File: config.mk
export PLATFORM = asap7
export DESIGN_NAME = rf_seq
export DESIGN_NICKNAME = d
export VERILOG_FILES = /design/src/rtl/rf_pkg.sv /design/src/rtl/rf_seq.sv
export SDC_FILE = /design/constraint.sdc
export NUM_CORES = 1
export LEC_CHECK = 0
export BUFFER_PORTS_ARGS = -buffer_cell BUFx4_ASAP7_75t_R
export CELL_PAD_IN_SITES_DETAIL_PLACEMENT = 0
export CELL_PAD_IN_SITES_GLOBAL_PLACEMENT = 1
export CORE_MARGIN = 1.2
export CORE_UTILIZATION = 43
export CORNER = BC
export DETAILED_ROUTE_END_ITERATION = 10
export GPL_TIMING_DRIVEN = 0
export PLACE_DENSITY_LB_ADDON = 0.1
export SLEW_MARGIN = 25
export SYNTH_ARGS = -nofsm -noshare
export SYNTH_HDL_FRONTEND = slang
export SYNTH_SLANG_ARGS = --single-unit
File: constraint.sdc
# times in ps, capacitances in fF
create_clock -name clk -period 330 [get_ports clk]
set_input_delay 49.5 -clock clk [delete_from_list [all_inputs] [get_ports clk]]
set_output_delay 49.5 -clock clk [all_outputs]
set_load 3 [all_outputs]
File: src/rtl/rf_pkg.sv
// rf_pkg: shared opcode and sequencer state enums for rf_seq.
package rf_pkg;
  typedef enum logic [1:0] {OP_LDI = 2'b00, OP_MOV = 2'b01, OP_ADD = 2'b10, OP_NOP = 2'b11} op_e;
  typedef enum logic [1:0] {IDLE, RD_A, RD_B, WR} state_e;
endpackage

File: src/rtl/rf_seq.sv
// rf_seq: command sequencer driving a single-port register file (LDI/MOV/ADD/NOP).
// Ports: clk/rst (sync, active-high); cmd_valid/cmd_ready handshake with cmd_op,
// cmd_dst, cmd_src, cmd_imm; rf_adr/rf_ce/rf_data_in drive the register file,
// rf_data_out is its combinational read data; done pulses on completion; carry
// holds the carry of the last ADD.
// Build option: RF_SEQ_ADD_EN enables the ADD path and carry; without it ADD acts as NOP.
module rf_seq
  import rf_pkg::*;
#(
  parameter int DW = 8,
  parameter int AW = 3
) (
  input  logic          clk,
  input  logic          rst,
  input  logic          cmd_valid,
  output logic          cmd_ready,
  input  logic [1:0]    cmd_op,
  input  logic [AW-1:0] cmd_dst,
  input  logic [AW-1:0] cmd_src,
  input  logic [DW-1:0] cmd_imm,
  output logic [DW-1:0] rf_data_in,
  output logic          rf_ce,
  output logic [AW-1:0] rf_adr,
  input  logic [DW-1:0] rf_data_out,
  output logic          done,
  output logic          carry
);
`ifdef RF_SEQ_ADD_EN
  localparam bit ADD_EN = 1'b1;
`else
  localparam bit ADD_EN = 1'b0;
`endif
  state_e        r_state;
  op_e           r_op;
  logic [AW-1:0] r_dst, r_src;
  logic [DW-1:0] r_imm, r_a;
  logic          r_done;
  logic [DW-1:0] w_res;
  op_e           w_op;
  logic          w_rd;
  assign w_op = op_e'(cmd_op);
  // MOV always reads its source; ADD only does when the ADD path is built
  assign w_rd = w_op == OP_MOV || (ADD_EN && w_op == OP_ADD);
  assign cmd_ready = r_state == IDLE && !rst;
  assign rf_ce = r_state == WR;
  assign rf_adr = r_state == RD_A ? r_src : r_state == IDLE ? '0 : r_dst;
  assign rf_data_in = rf_ce ? w_res : '0;
  assign done = r_done;
`ifdef RF_SEQ_ADD_EN
  logic [DW-1:0] r_b;
  logic          r_carry;
  logic [DW:0]   w_sum;
  assign w_sum = {1'b0, r_a} + {1'b0, r_b};
  assign w_res = r_op == OP_ADD ? w_sum[DW-1:0] : r_op == OP_MOV ? r_a : r_imm;
  assign carry = r_carry;
`else
  assign w_res = r_op == OP_MOV ? r_a : r_imm;
  assign carry = 1'b0;
`endif
  always_ff @(posedge clk) begin
    if (rst) begin
      r_state <= IDLE;
      r_op    <= OP_NOP;
      r_dst   <= '0;
      r_src   <= '0;
      r_imm   <= '0;
      r_a     <= '0;
      r_done  <= 1'b0;
`ifdef RF_SEQ_ADD_EN
      r_b     <= '0;
      r_carry <= 1'b0;
`endif
    end else begin
      r_done <= 1'b0;
      case (r_state)
        IDLE: if (cmd_valid) begin
          r_op    <= w_op;
          r_dst   <= cmd_dst;
          r_src   <= cmd_src;
          r_imm   <= cmd_imm;
          r_state <= w_op == OP_LDI ? WR : w_rd ? RD_A : IDLE;
          r_done  <= !w_rd;
        end
        RD_A: begin
          r_a     <= rf_data_out;
          r_state <= r_op == OP_MOV ? WR : RD_B;
          r_done  <= r_op == OP_MOV;
        end
`ifdef RF_SEQ_ADD_EN
        RD_B: begin
          r_b     <= rf_data_out;
          r_state <= WR;
          r_done  <= 1'b1;
        end
        WR: begin
          r_carry <= r_op == OP_ADD ? w_sum[DW] : r_carry;
          r_state <= IDLE;
        end
`endif
        default: r_state <= IDLE;
      endcase
    end
  end
endmodule

# Yosys cells after proc, flatten, opt, wreduce, memory -nomap -nowiden
# Index checks and enable logic that the tools add are counted.
# W data, S select, Z words.
[totals]
register_bits = 27
latch_bits = 0
mem_bits_rw = 0
rom_bits = 0
in_bits = 27
out_inout_bits = 15
word_cells = 29
mem_count = 0
[classes]
addsub = 0
mul = 0
n_div = 0
n_lt_le_gt_ge = 0
eq_ne = 5
shifts = 0
muxes = 11
bitwise = 0
n_reduce_logical = 6
[op_table]
columns = ["op", "n"]
rows = [
  ["$mux W8", 2],
  ["$eq A2 B1 Y1 const B", 3],
  ["$mux W3", 2],
  ["$logic_not A2 Y1", 2],
  ["$mux W2", 2],
  ["$pmux W2 S2", 1],
  ["$mux W1", 3],
  ["$eq A2 B2 Y1 const B", 1],
  ["$logic_not A1 Y1", 2],
  ["$ne A2 B2 Y1 const B", 1],
  ["$pmux W1 S2", 1],
  ["$reduce_and A2 Y1", 1],
  ["$logic_and A1 B1 Y1", 1],
]

# Depth between registers and ports, before layout
# Gate-level depths: netlist (run 1).
[depth]
ltp_word = 5
ltp_mapped = 5
mapped_depth_nobuf = 3

# Worst setup path after synthesis (run 1)
# OpenSTA, ideal clock, no wires.
[synth_timing]
path_kind = "register to output"
start = "register r_state[1]"
end = "output port rf_data_in[0]"
t_arrival_ps = 116.1
t_required_ps = 280.5
slack_ps = 164.4
stages_incl_launch_ff = 5
path_buffers = 1
path_cell_list = "DFFHQNx1 BUFx6f OR2x2 INVx2 OA211x2"
[synth_via]
elab_chain_len = 2
[synth_lines]
columns = ["item", "line_no", "text"]
rows = [
  ["start, declared", "rf_seq.sv:33", "state_e r_state;"],
  ["start signal, assigned", "rf_seq.sv:81", "r_state <= w_op == OP_LDI ? WR : w_rd ? RD_A : IDLE;"],
  ["start signal, assigned", "rf_seq.sv:86", "r_state <= r_op == OP_MOV ? WR : RD_B;"],
  ["$eq A2 B2 Y1", "rf_seq.sv:45", "assign rf_ce = r_state == WR;"],
  ["named net rf_ce", "rf_seq.sv:22", "output logic rf_ce,"],
  ["$mux W8", "rf_seq.sv:47", "assign rf_data_in = rf_ce ? w_res : '0;"],
  ["end, declared", "rf_seq.sv:21", "output logic [DW-1:0] rf_data_in,"],
]
# The timed path passes the listed nets, and every way through them passes these cells.

# Final worst setup path (run 1)
[layout_timing]
start = "register r_op[0]"
end = "output port rf_data_in[3]"
[layout_via]
elab_chain_len = 3
[layout_lines]
columns = ["item", "line_no", "text"]
rows = [
  ["start, declared", "rf_seq.sv:34", "op_e r_op;"],
  ["start signal, assigned", "rf_seq.sv:77", "r_op <= w_op;"],
  ["$eq A2 B1 Y1", "rf_seq.sv:57", "assign w_res = r_op == OP_MOV ? r_a : r_imm;"],
  ["$mux W8", "rf_seq.sv:57", ""],
  ["$mux W8", "rf_seq.sv:47", ""],
]
# Every way passes these cells.

==> results.yml, run 1 <==
status:
  status: "finished clean"
finish:
  drive_gt1_share_pct: 50.0
  final_common_cell: "BUFx4"
  nets: 222
  antenna_cells: 0
  stdcell_area_sq_um: 24.8
  area_growth_pct: 30.4
  final_cell_mix: "40 x BUFx4, 30 x OA211x2, 27 x DFFHQNx1, 22 x INVx1, 17 x NAND2x1"
sta:
  rsz0062_at_grt: "false"
  maxSlewViolCount: 0
  period_needed_ps: 231
  setup_tns_ps: 0
  finClkSkew_ps: 2.33
  max_freq_mhz: 4340
  postLayoutSetupSlackWorst_ps: 99.4
  hold_violations: 0
  worst_pin_slew_ps: 41.2
  slew_headroom_pct: 87.1
  setup_violations: 0
  period_share_pct: 69.9
worst_hold_path:
  min_path_cells: 2
  hp-start: "rst"
  hold_class: "in -> reg"
  min_to: "r_op[0]"
floorplan:
  num_rows: 24
  die_w_um: 9.04
  fp.dieH_um: 9.04
  core_area_sq_um: 42.7
  dieArea_sq_um: 81.8
  initial_utilization_pct: 44.5
  io_pins: 42
routing:
  remaining_drc_errors: 0
  first_pass_iters: 3
  drt-total-wl_um: 396
  dr_total_vias: 1427
  m4WireLength_um: 37
  wl_m3_um: 182
  wl_per_cell_um: 1.64
  drt_iter0_markers: 18
  post_drt_via_cell_ratio: 5.90
  antenna_left: 0
  wl_m2_um: 151
cts:
  cts_hold_buf: 0
  cts_max_level: 1
  cts_buffers: 3
  cts_tree: "done"
  clk_pin_slew_worst_paths_ps: 32
  worstSkewPairLatency_ps: 37
  postCtsResizedCells: 0
  cts.sinks: 27
  cts_buffer_depth: 2
  postCtsSetupBuffers: 0
  cts-root-buf: "BUFx2"
global_routing:
  grt_pass1_wl_um: 633
  grt_start_max_net_pins: 15
  overflow: 0
  track_usage_pct: 6.20
  grt_pass1_vias: 1442
place:
  numPortBuffers: 40
  place_congestion: 0.515
  pre_cts_slack_ps: 133
  dpl.hpwl_um: 315
  place_area_sq_um: 24.5
synth:
  synth.distinct_cells: 19
  synth_area_sq_um: 19.0
  yosysWarnings: 1
  synth_top_area_share_pct: 41.5
  synth_top_area_cell: "DFFHQNx1"
  synth-seq-cells: 27
  synth.yosys.seq_area_share_pct: 41.5
  syn_nets: 177
  synthTopCellsByArea: "DFFHQNx1 41%, OA211x2 18%, NAND2x1 7.8%, INVx1 5.1%, OR3x1 5.1%"
  syn_avg_cell_area_sq_um: 0.127
  syn_inst: 150
setup_path:
  path_delay_family: "buffers and inverters"
  cp_slowest_cell: "DFFHQNx1"
  ff2ff_setup_slack_ps: 190
  r2r_cells: 4
  crit_type: "reg -> out"
  crit_chain: "INVx1 -> BUFx2 -> AO21x1 -> OA211x2 -> BUFx4"
  arrival_ps: 181
  worstPathRequired_ps: 281
  startpoint_type: "flop"
  reg2reg_from: "r_state[1]"
  crit_fanout: 10
  endpoint_kind: "output pin"
  timing.rr.end: "r_dst[0]"
  cp_slowest_stage_delay_ps: 45
  path_buf_inv: 3
power_and_ir_drop:
  powerDensity_mw_per_mm2: 10300
  p_leak_nw: 16.3
  vdd_drop_max_mv: 2.21
run:
  cap_violations: 0
stage by stage:
stage | utilization [%] | hold slack [ps] | power, W | std cells
6_report | 58.0 | 28.5 | 0.000254 | 242
5_1_grt | 58.0 | 26.1 | 0.000262 | 242
4_1_cts | 58.0 | 27.5 | 0.000255 | 242
3_5_place_dp | 57.3 | 48.2 | 0.000206 | 238
3_3_place_gp | 57.3 | 47.8 | 0.000206 | 238
2_1_floorplan | - | 45.9 | 0.000187 | 150
synth_stat cells, drive strengths merged:
cell type / number
AOI21: 1
NAND3: 1
OR3: 11
AO21: 10
BUF: 12
AND4: 1
NAND2: 17
OR2: 3
OA21: 3
DFFHQN: 27
OA211: 30
OAI21: 3
TIELO: 1
AND3: 4
AND2: 2
INV: 24
where the power goes:
group / switching, W / internal, W
clock: 0.0000362 / 0.0000163
sequential: 0.00000566 / 0.000134
combinational: 0.0000264 / 0.0000348
cell families (layout without fill, tap and decap cells):
logic type	after synthesis	after routing	share of synthesized area [%]
buffers and inverters	36	80	12.1
and+or+nand+nor	39	39	19.1
DFF	27	27	41.5
other	1	1	0.230
AOI/OAI and AO/OA	47	47	27.1
cell type report:
cell class | instances | area [sq um]
Buffer | 12 | 1.21
Clock buffer | 4 | 0.292
Fill cell | 253 | 17.9
Inverter | 24 | 1.08
Multi-Input combinational cell | 86 | 8.78
Sequential cell | 27 | 7.87
Tap cell | 48 | 1.40
Tie cell | 1 | 0.0437
Timing Repair Buffer | 40 | 4.08
how the worst max path moves through the flow:
stage,startpoint,end,slack (ps),cells past startpoint
4_1_cts,r_op[0],rf_data_in[3],98,5
3_3_place_gp,rst,cmd_ready,133,5
3_5_place_dp,rst,cmd_ready,133,5
6_report,r_op[0],rf_data_in[3],99,5
2_1_floorplan,r_state[1],rf_data_in[0],164,4
5_1_grt,r_op[0],rf_data_in[7],92,5
sequential cells by signal (all words and copies together) (netlist names):
name     cells
r_a          8
r_imm        8
r_dst        3
r_src        3
r_op         2
r_state      2
done         1
layer usage:
metal,part of all wire [%],global-route usage (%),vias up
M7,0,0,-
M6,0,0,0
M5,6.3,3.13,0
M4,9.3,2.64,24
M3,46,11.6,85
M2,38,13.0,725
M1,-,-,593
Power figures use the tool's default switching activity.
==> inputs of run 2 (changes only) <==
--- a/config.mk
+++ b/config.mk
@@ -9,7 +9,7 @@
 export CELL_PAD_IN_SITES_DETAIL_PLACEMENT = 0
 export CELL_PAD_IN_SITES_GLOBAL_PLACEMENT = 1
 export CORE_MARGIN = 1.2
-export CORE_UTILIZATION = 43
+export CORE_UTILIZATION = 36
 export CORNER = BC
 export DETAILED_ROUTE_END_ITERATION = 10
 export GPL_TIMING_DRIVEN = 0
==> constraint.sdc (replaced) <==
# times in ps, capacitances in fF
create_clock -name clk -period 190 [get_ports clk]
set_input_delay 28.5 -clock clk [delete_from_list [all_inputs] [get_ports clk]]
set_output_delay 28.5 -clock clk [all_outputs]
set_load 3 [all_outputs]
==> run 2 against run 1 <==
  * The run now ends with setup timing unresolved
  * Non-clock buffer count grew 8
  * Hold slack got worse by 22 ps
  * Die area rose by 14%
  * First-iteration DRC count grew 94%
  * Global-route usage is 0.13 points lower
  * Combinational power rose by 91%
  * Sequential power increased by 74%
  * Largest power group unchanged
==> results.yml, run 2 (same netlist as run 1, synthesis figures left out) <==
status:
  status: "complete, but fails checks"
  violations: "setup timing"
floorplan:
  io_pins: 42
  initial_utilization_pct: 37.7
  die_w_um: 9.66
  dieArea_sq_um: 93.3
  core_area_sq_um: 50.4
  fp.dieH_um: 9.66
  num_rows: 26
cts:
  worstSkewPairLatency_ps: 37
  clk_pin_slew_worst_paths_ps: 32
  cts_buffers: 3
  cts_hold_buf: 0
  cts_max_level: 1
  cts-root-buf: "BUFx2"
  cts_tree: "done"
  cts.sinks: 27
  cts_buffer_depth: 2
place:
  dpl.hpwl_um: 336
  place_congestion: 0.516
  numPortBuffers: 40
run:
  cap_violations: 0
routing:
  post_drt_via_cell_ratio: 6.03
  antenna_left: 0
  first_pass_iters: 4
  dr_total_vias: 1532
  wl_per_cell_um: 1.75
  drt-total-wl_um: 444
  drt_iter0_markers: 35
  remaining_drc_errors: 0
sta:
  period_share_pct: 103
  period_needed_ps: 196
  setup_violations: 8
  max_freq_mhz: 5090
  finClkSkew_ps: 2.30
  slew_headroom_pct: 86.7
  postLayoutSetupSlackWorst_ps: -6.34
  maxSlewViolCount: 0
  rsz0062_at_grt: "true"
  hold_violations: 0
  worst_pin_slew_ps: 42.5
global_routing:
  grt_pass1_vias: 1573
  grt_pass1_wl_um: 710
  overflow: 0
  busiest_layer: "M3"
  use_m3_pct: 12.5
  grt_start_max_net_pins: 15
  track_usage_pct: 6.07
  grtUsagem4_pct: 1.89
  gr-usage-m2_pct: 12.5
finish:
  top_regs: "r_a (8), r_imm (8)"
  final_common_cell: "OA211x2"
  multi_input_area_sq_um: 8.78
  postLayoutCoreUtil_pct: 52.2
  nets: 230
  drive_gt1_share_pct: 52.5
  antenna_cells: 0
  area_growth_pct: 38.7
  nFillCells: 295
  seq_area_sq_um: 7.87
  final_cell_mix: "30 x OA211x2, 29 x BUFx4, 27 x DFFHQNx1, 21 x INVx1, 17 x NAND2x1"
setup_path:
  worstPathRequired_ps: 162
  reg2reg_from: "r_state[1]"
  crit_type: "reg -> out"
  timing.rr.end: "r_imm[5]"
  r2r_cells: 5
  ff2ff_setup_slack_ps: 35
  arrival_ps: 168
  crit_fanout: 4
  endpoint_kind: "output pin"
  startpoint_type: "flop"
worst_hold_path:
  hp-start: "rst"
  min_to: "r_op[1]"
  min_path_cells: 2
  hold_class: "in -> reg"
power_and_ir_drop:
  powerDensity_mw_per_mm2: 17200
  combPwrFrac_pct: 25.9
  p_leak_nw: 19.0
  clock_power_share_pct: 20.3
  p_sw_share_pct: 27.1
  internal-power_w: 0.000330
  switching_power_w: 0.000122
  p_total_w: 0.000452
  p_seq_share_pct: 53.8
  vdd_drop_max_mv: 3.82
run 2: routing by layer:
| metal | wire [um] | vias to the layer above |
|---|---|---|
| M1 | - | 609 |
| M2 | 172 | 795 |
| M3 | 212 | 104 |
| M4 | 38 | 24 |
| M5 | 20 | 0 |
| M6 | 0 | 0 |
| M7 | 0 | - |
run 2: power groups by stage:
stage / clock, W / combinational (W) / sequential (W)
global placement: 0 / 0.000106 / 0.000251
CTS: 0.0000945 / 0.000115 / 0.000243
global route: 0.0000996 / 0.000122 / 0.000244
detailed placement: 0 / 0.000107 / 0.000251
floorplan: 0 / 0.0000749 / 0.000250
finish: 0.0000920 / 0.000117 / 0.000243
run 2: area by class of cell:
class	count	area share [%]
inverter	24	4.21
multi-input combinational	86	33.3
tap	52	5.76
sequential	27	29.9
timing repair buffer	49	20.3
clock buffer	4	1.11
buffer	11	5.20
tie	1	0.166
run 2: what timing repair did:
action                                  CTS  global route
hold endpoints to repair                  0             0
endpoints found under the setup margin   12            12
gates cloned                              1             0
setup buffers                             7             1
resized for setup                        29             2
pin swaps                                 4             4
run 2: worst max-delay path by stage:
stage               start            end  cells after the start
6_report          r_op[0]  rf_data_in[2]                      5
5_1_grt           r_op[0]  rf_data_in[0]                      5
4_1_cts           r_op[0]  rf_data_in[4]                      5
3_5_place_dp      r_op[0]  rf_data_in[4]                      5
3_3_place_gp      r_op[0]  rf_data_in[0]                      5
2_1_floorplan  r_state[1]  rf_data_in[0]                      4
run 2: critical path, cell delays in order, from the launching register on:
cell      delay (ps)
DFFHQNx1          47
INVx2             12
BUFx6f            15
AO21x1            14
OA211x2           28
BUFx6f            14
run 2: per-stage QoR:
stage          worst slack (ps)  instances  hold WS [ps]  cell area (sq um)  TNS [ps]
4_1_cts                   -6.44        253          5.89               26.1     -46.0
3_5_place_dp               23.1        242          49.1               24.6         0
5_1_grt                   -12.2        254          5.52               26.3     -95.0
6_report                  -6.34        254          6.93               26.3     -45.9
3_3_place_gp               23.6        242          47.8               24.6         0
2_1_floorplan              45.4        150          30.5               19.0         0
==> inputs of run 3 (changes only) <==
--- a/config.mk
+++ b/config.mk
@@ -14,6 +14,7 @@
 export DETAILED_ROUTE_END_ITERATION = 10
 export GPL_TIMING_DRIVEN = 0
 export PLACE_DENSITY_LB_ADDON = 0.1
+export SKIP_CTS_REPAIR_TIMING = 1
 export SLEW_MARGIN = 25
 export SYNTH_ARGS = -nofsm -noshare
 export SYNTH_HDL_FRONTEND = slang
==> constraint.sdc (replaced) <==
# times in ps, capacitances in fF
create_clock -name clk -period 180 [get_ports clk]
set_input_delay 27 -clock clk [delete_from_list [all_inputs] [get_ports clk]]
set_output_delay 27 -clock clk [all_outputs]
set_load 3 [all_outputs]
==> run 3 against run 2 <==
  * The flow still finishes with violations (setup timing)
  * Design area is 0.11% higher
  * Routed wire length is 0.23% higher
  * Combinational power is 5% higher
  * Power is 5.9% higher
  * Clock power is 6.8% higher
  * Critical path type unchanged
  * Critical endpoint is now rf_data_in[7]
==> results.yml, run 3 (same netlist as run 1, synthesis figures left out) <==
status:
  status: "complete, but fails checks"
  violations: "setup timing"
finish:
  final_cell_mix: "30 x OA211x2, 29 x BUFx4, 27 x DFFHQNx1, 21 x INVx1, 17 x NAND2x1"
  area_growth_pct: 38.9
  final_common_cell: "OA211x2"
  antenna_cells: 0
  top_regs: "r_a (8), r_imm (8)"
  instances_no_fill: 253
  nets: 229
  drive_gt1_share_pct: 52.2
routing:
  m4WireLength_um: 29
  first_pass_iters: 3
  wl_m3_um: 213
  highest_layer: "M5"
  wl_per_cell_um: 1.76
  dr_total_vias: 1534
  drt-total-wl_um: 445
  drt_iter0_markers: 31
  remaining_drc_errors: 0
  antenna_left: 0
  post_drt_via_cell_ratio: 6.06
  wl_m2_um: 180
sta:
  setup_violations: 11
  max_freq_mhz: 5100
  slew_headroom_pct: 86.5
  maxSlewViolCount: 0
  period_needed_ps: 196
  worst_pin_slew_ps: 43.3
  rsz0062_at_grt: "true"
  finClkSkew_ps: 2.62
  hold_violations: 0
  period_share_pct: 109
  setup_tns_ps: -134
  postLayoutSetupSlackWorst_ps: -16.2
cts:
  cts_max_level: 1
  cts_tree: "done"
  cts-root-buf: "BUFx2"
  cts.sinks: 27
  cts_buffers: 3
  clk_pin_slew_worst_paths_ps: 33
  worstSkewPairLatency_ps: 37
  cts_buffer_depth: 2
floorplan:
  core_area_sq_um: 50.4
  dieArea_sq_um: 93.3
  num_rows: 26
  die_w_um: 9.66
  io_pins: 42
  initial_utilization_pct: 37.7
  fp.dieH_um: 9.66
setup_path:
  worstPathRequired_ps: 153
  r2r_cells: 5
  startpoint_type: "flop"
  crit_fanout: 5
  endpoint_kind: "output pin"
  arrival_ps: 169
  crit_type: "reg -> out"
global_routing:
  grt_start_max_net_pins: 15
  grt_pass1_wl_um: 687
  track_usage_pct: 5.94
  overflow: 0
  grt_pass1_vias: 1555
worst_hold_path:
  min_path_cells: 2
  hold_class: "in -> reg"
place:
  dpl.hpwl_um: 336
  place_congestion: 0.516
  numPortBuffers: 40
  placedCellCount: 242
power_and_ir_drop:
  powerDensity_mw_per_mm2: 18200
  p_total_w: 0.000479
  p_leak_nw: 19.1
  vdd_drop_max_mv: 3.93
run:
  cap_violations: 0
run 3: final timing paths:
| kind | start | endpoint | slack, ps |
|---|---|---|---|
| max reg2reg | r_state[0] | r_imm[5] | 27 |
| min reg2reg | r_a[2] | r_a[2] | 53 |
| min | rst | r_op[1] | 5 |
| max | r_op[0] | rf_data_in[7] | -16 |
run 3: stage by stage:
step / utilization, % / instance area [sq um] / worst slack, ps / hold slack [ps]
global placement: 48.8 / 24.6 / 15.1 / 47.8
CTS: 49.3 / 24.9 / -31.4 / 4.39
detailed placement: 48.8 / 24.6 / 14.6 / 47.9
floorplan: - / 19.0 / 36.9 / 29.0
global route: 52.3 / 26.4 / -20.9 / 3.75
finish: 52.3 / 26.4 / -16.2 / 4.63
run 3: final cells by class:
type / instances / area [sq um]
clock buffer: 4 / 0.292
inverter: 24 / 1.14
tap: 52 / 1.52
tie: 1 / 0.0437
sequential: 27 / 7.87
buffer: 11 / 1.43
multi-input combinational: 86 / 8.78
timing repair buffer: 48 / 5.29
fill: 296 / 24.1
run 3: power breakdown:
part	total [W]	internal (W)	switching (W)
Sequential	0.000257	0.000247	0.0000106
Combinational	0.000123	0.0000717	0.0000516
Clock	0.0000983	0.0000300	0.0000684
Total	0.000479	0.000348	0.000130
run 3: metal layers:
metal  up-vias  GRT usage (%)
M1         607              -
M2         801           12.1
M3         101           12.2
M4          25           1.89
M5           0           2.58
M6           0              0
M7           -              0
run 3: worst max-delay path, cell delays in order, from the launching register on:
cell	delay [ps]
DFFHQNx1	47
INVx2	13
BUFx6f	16
AO21x1	14
OA211x2	27
BUFx6f	14
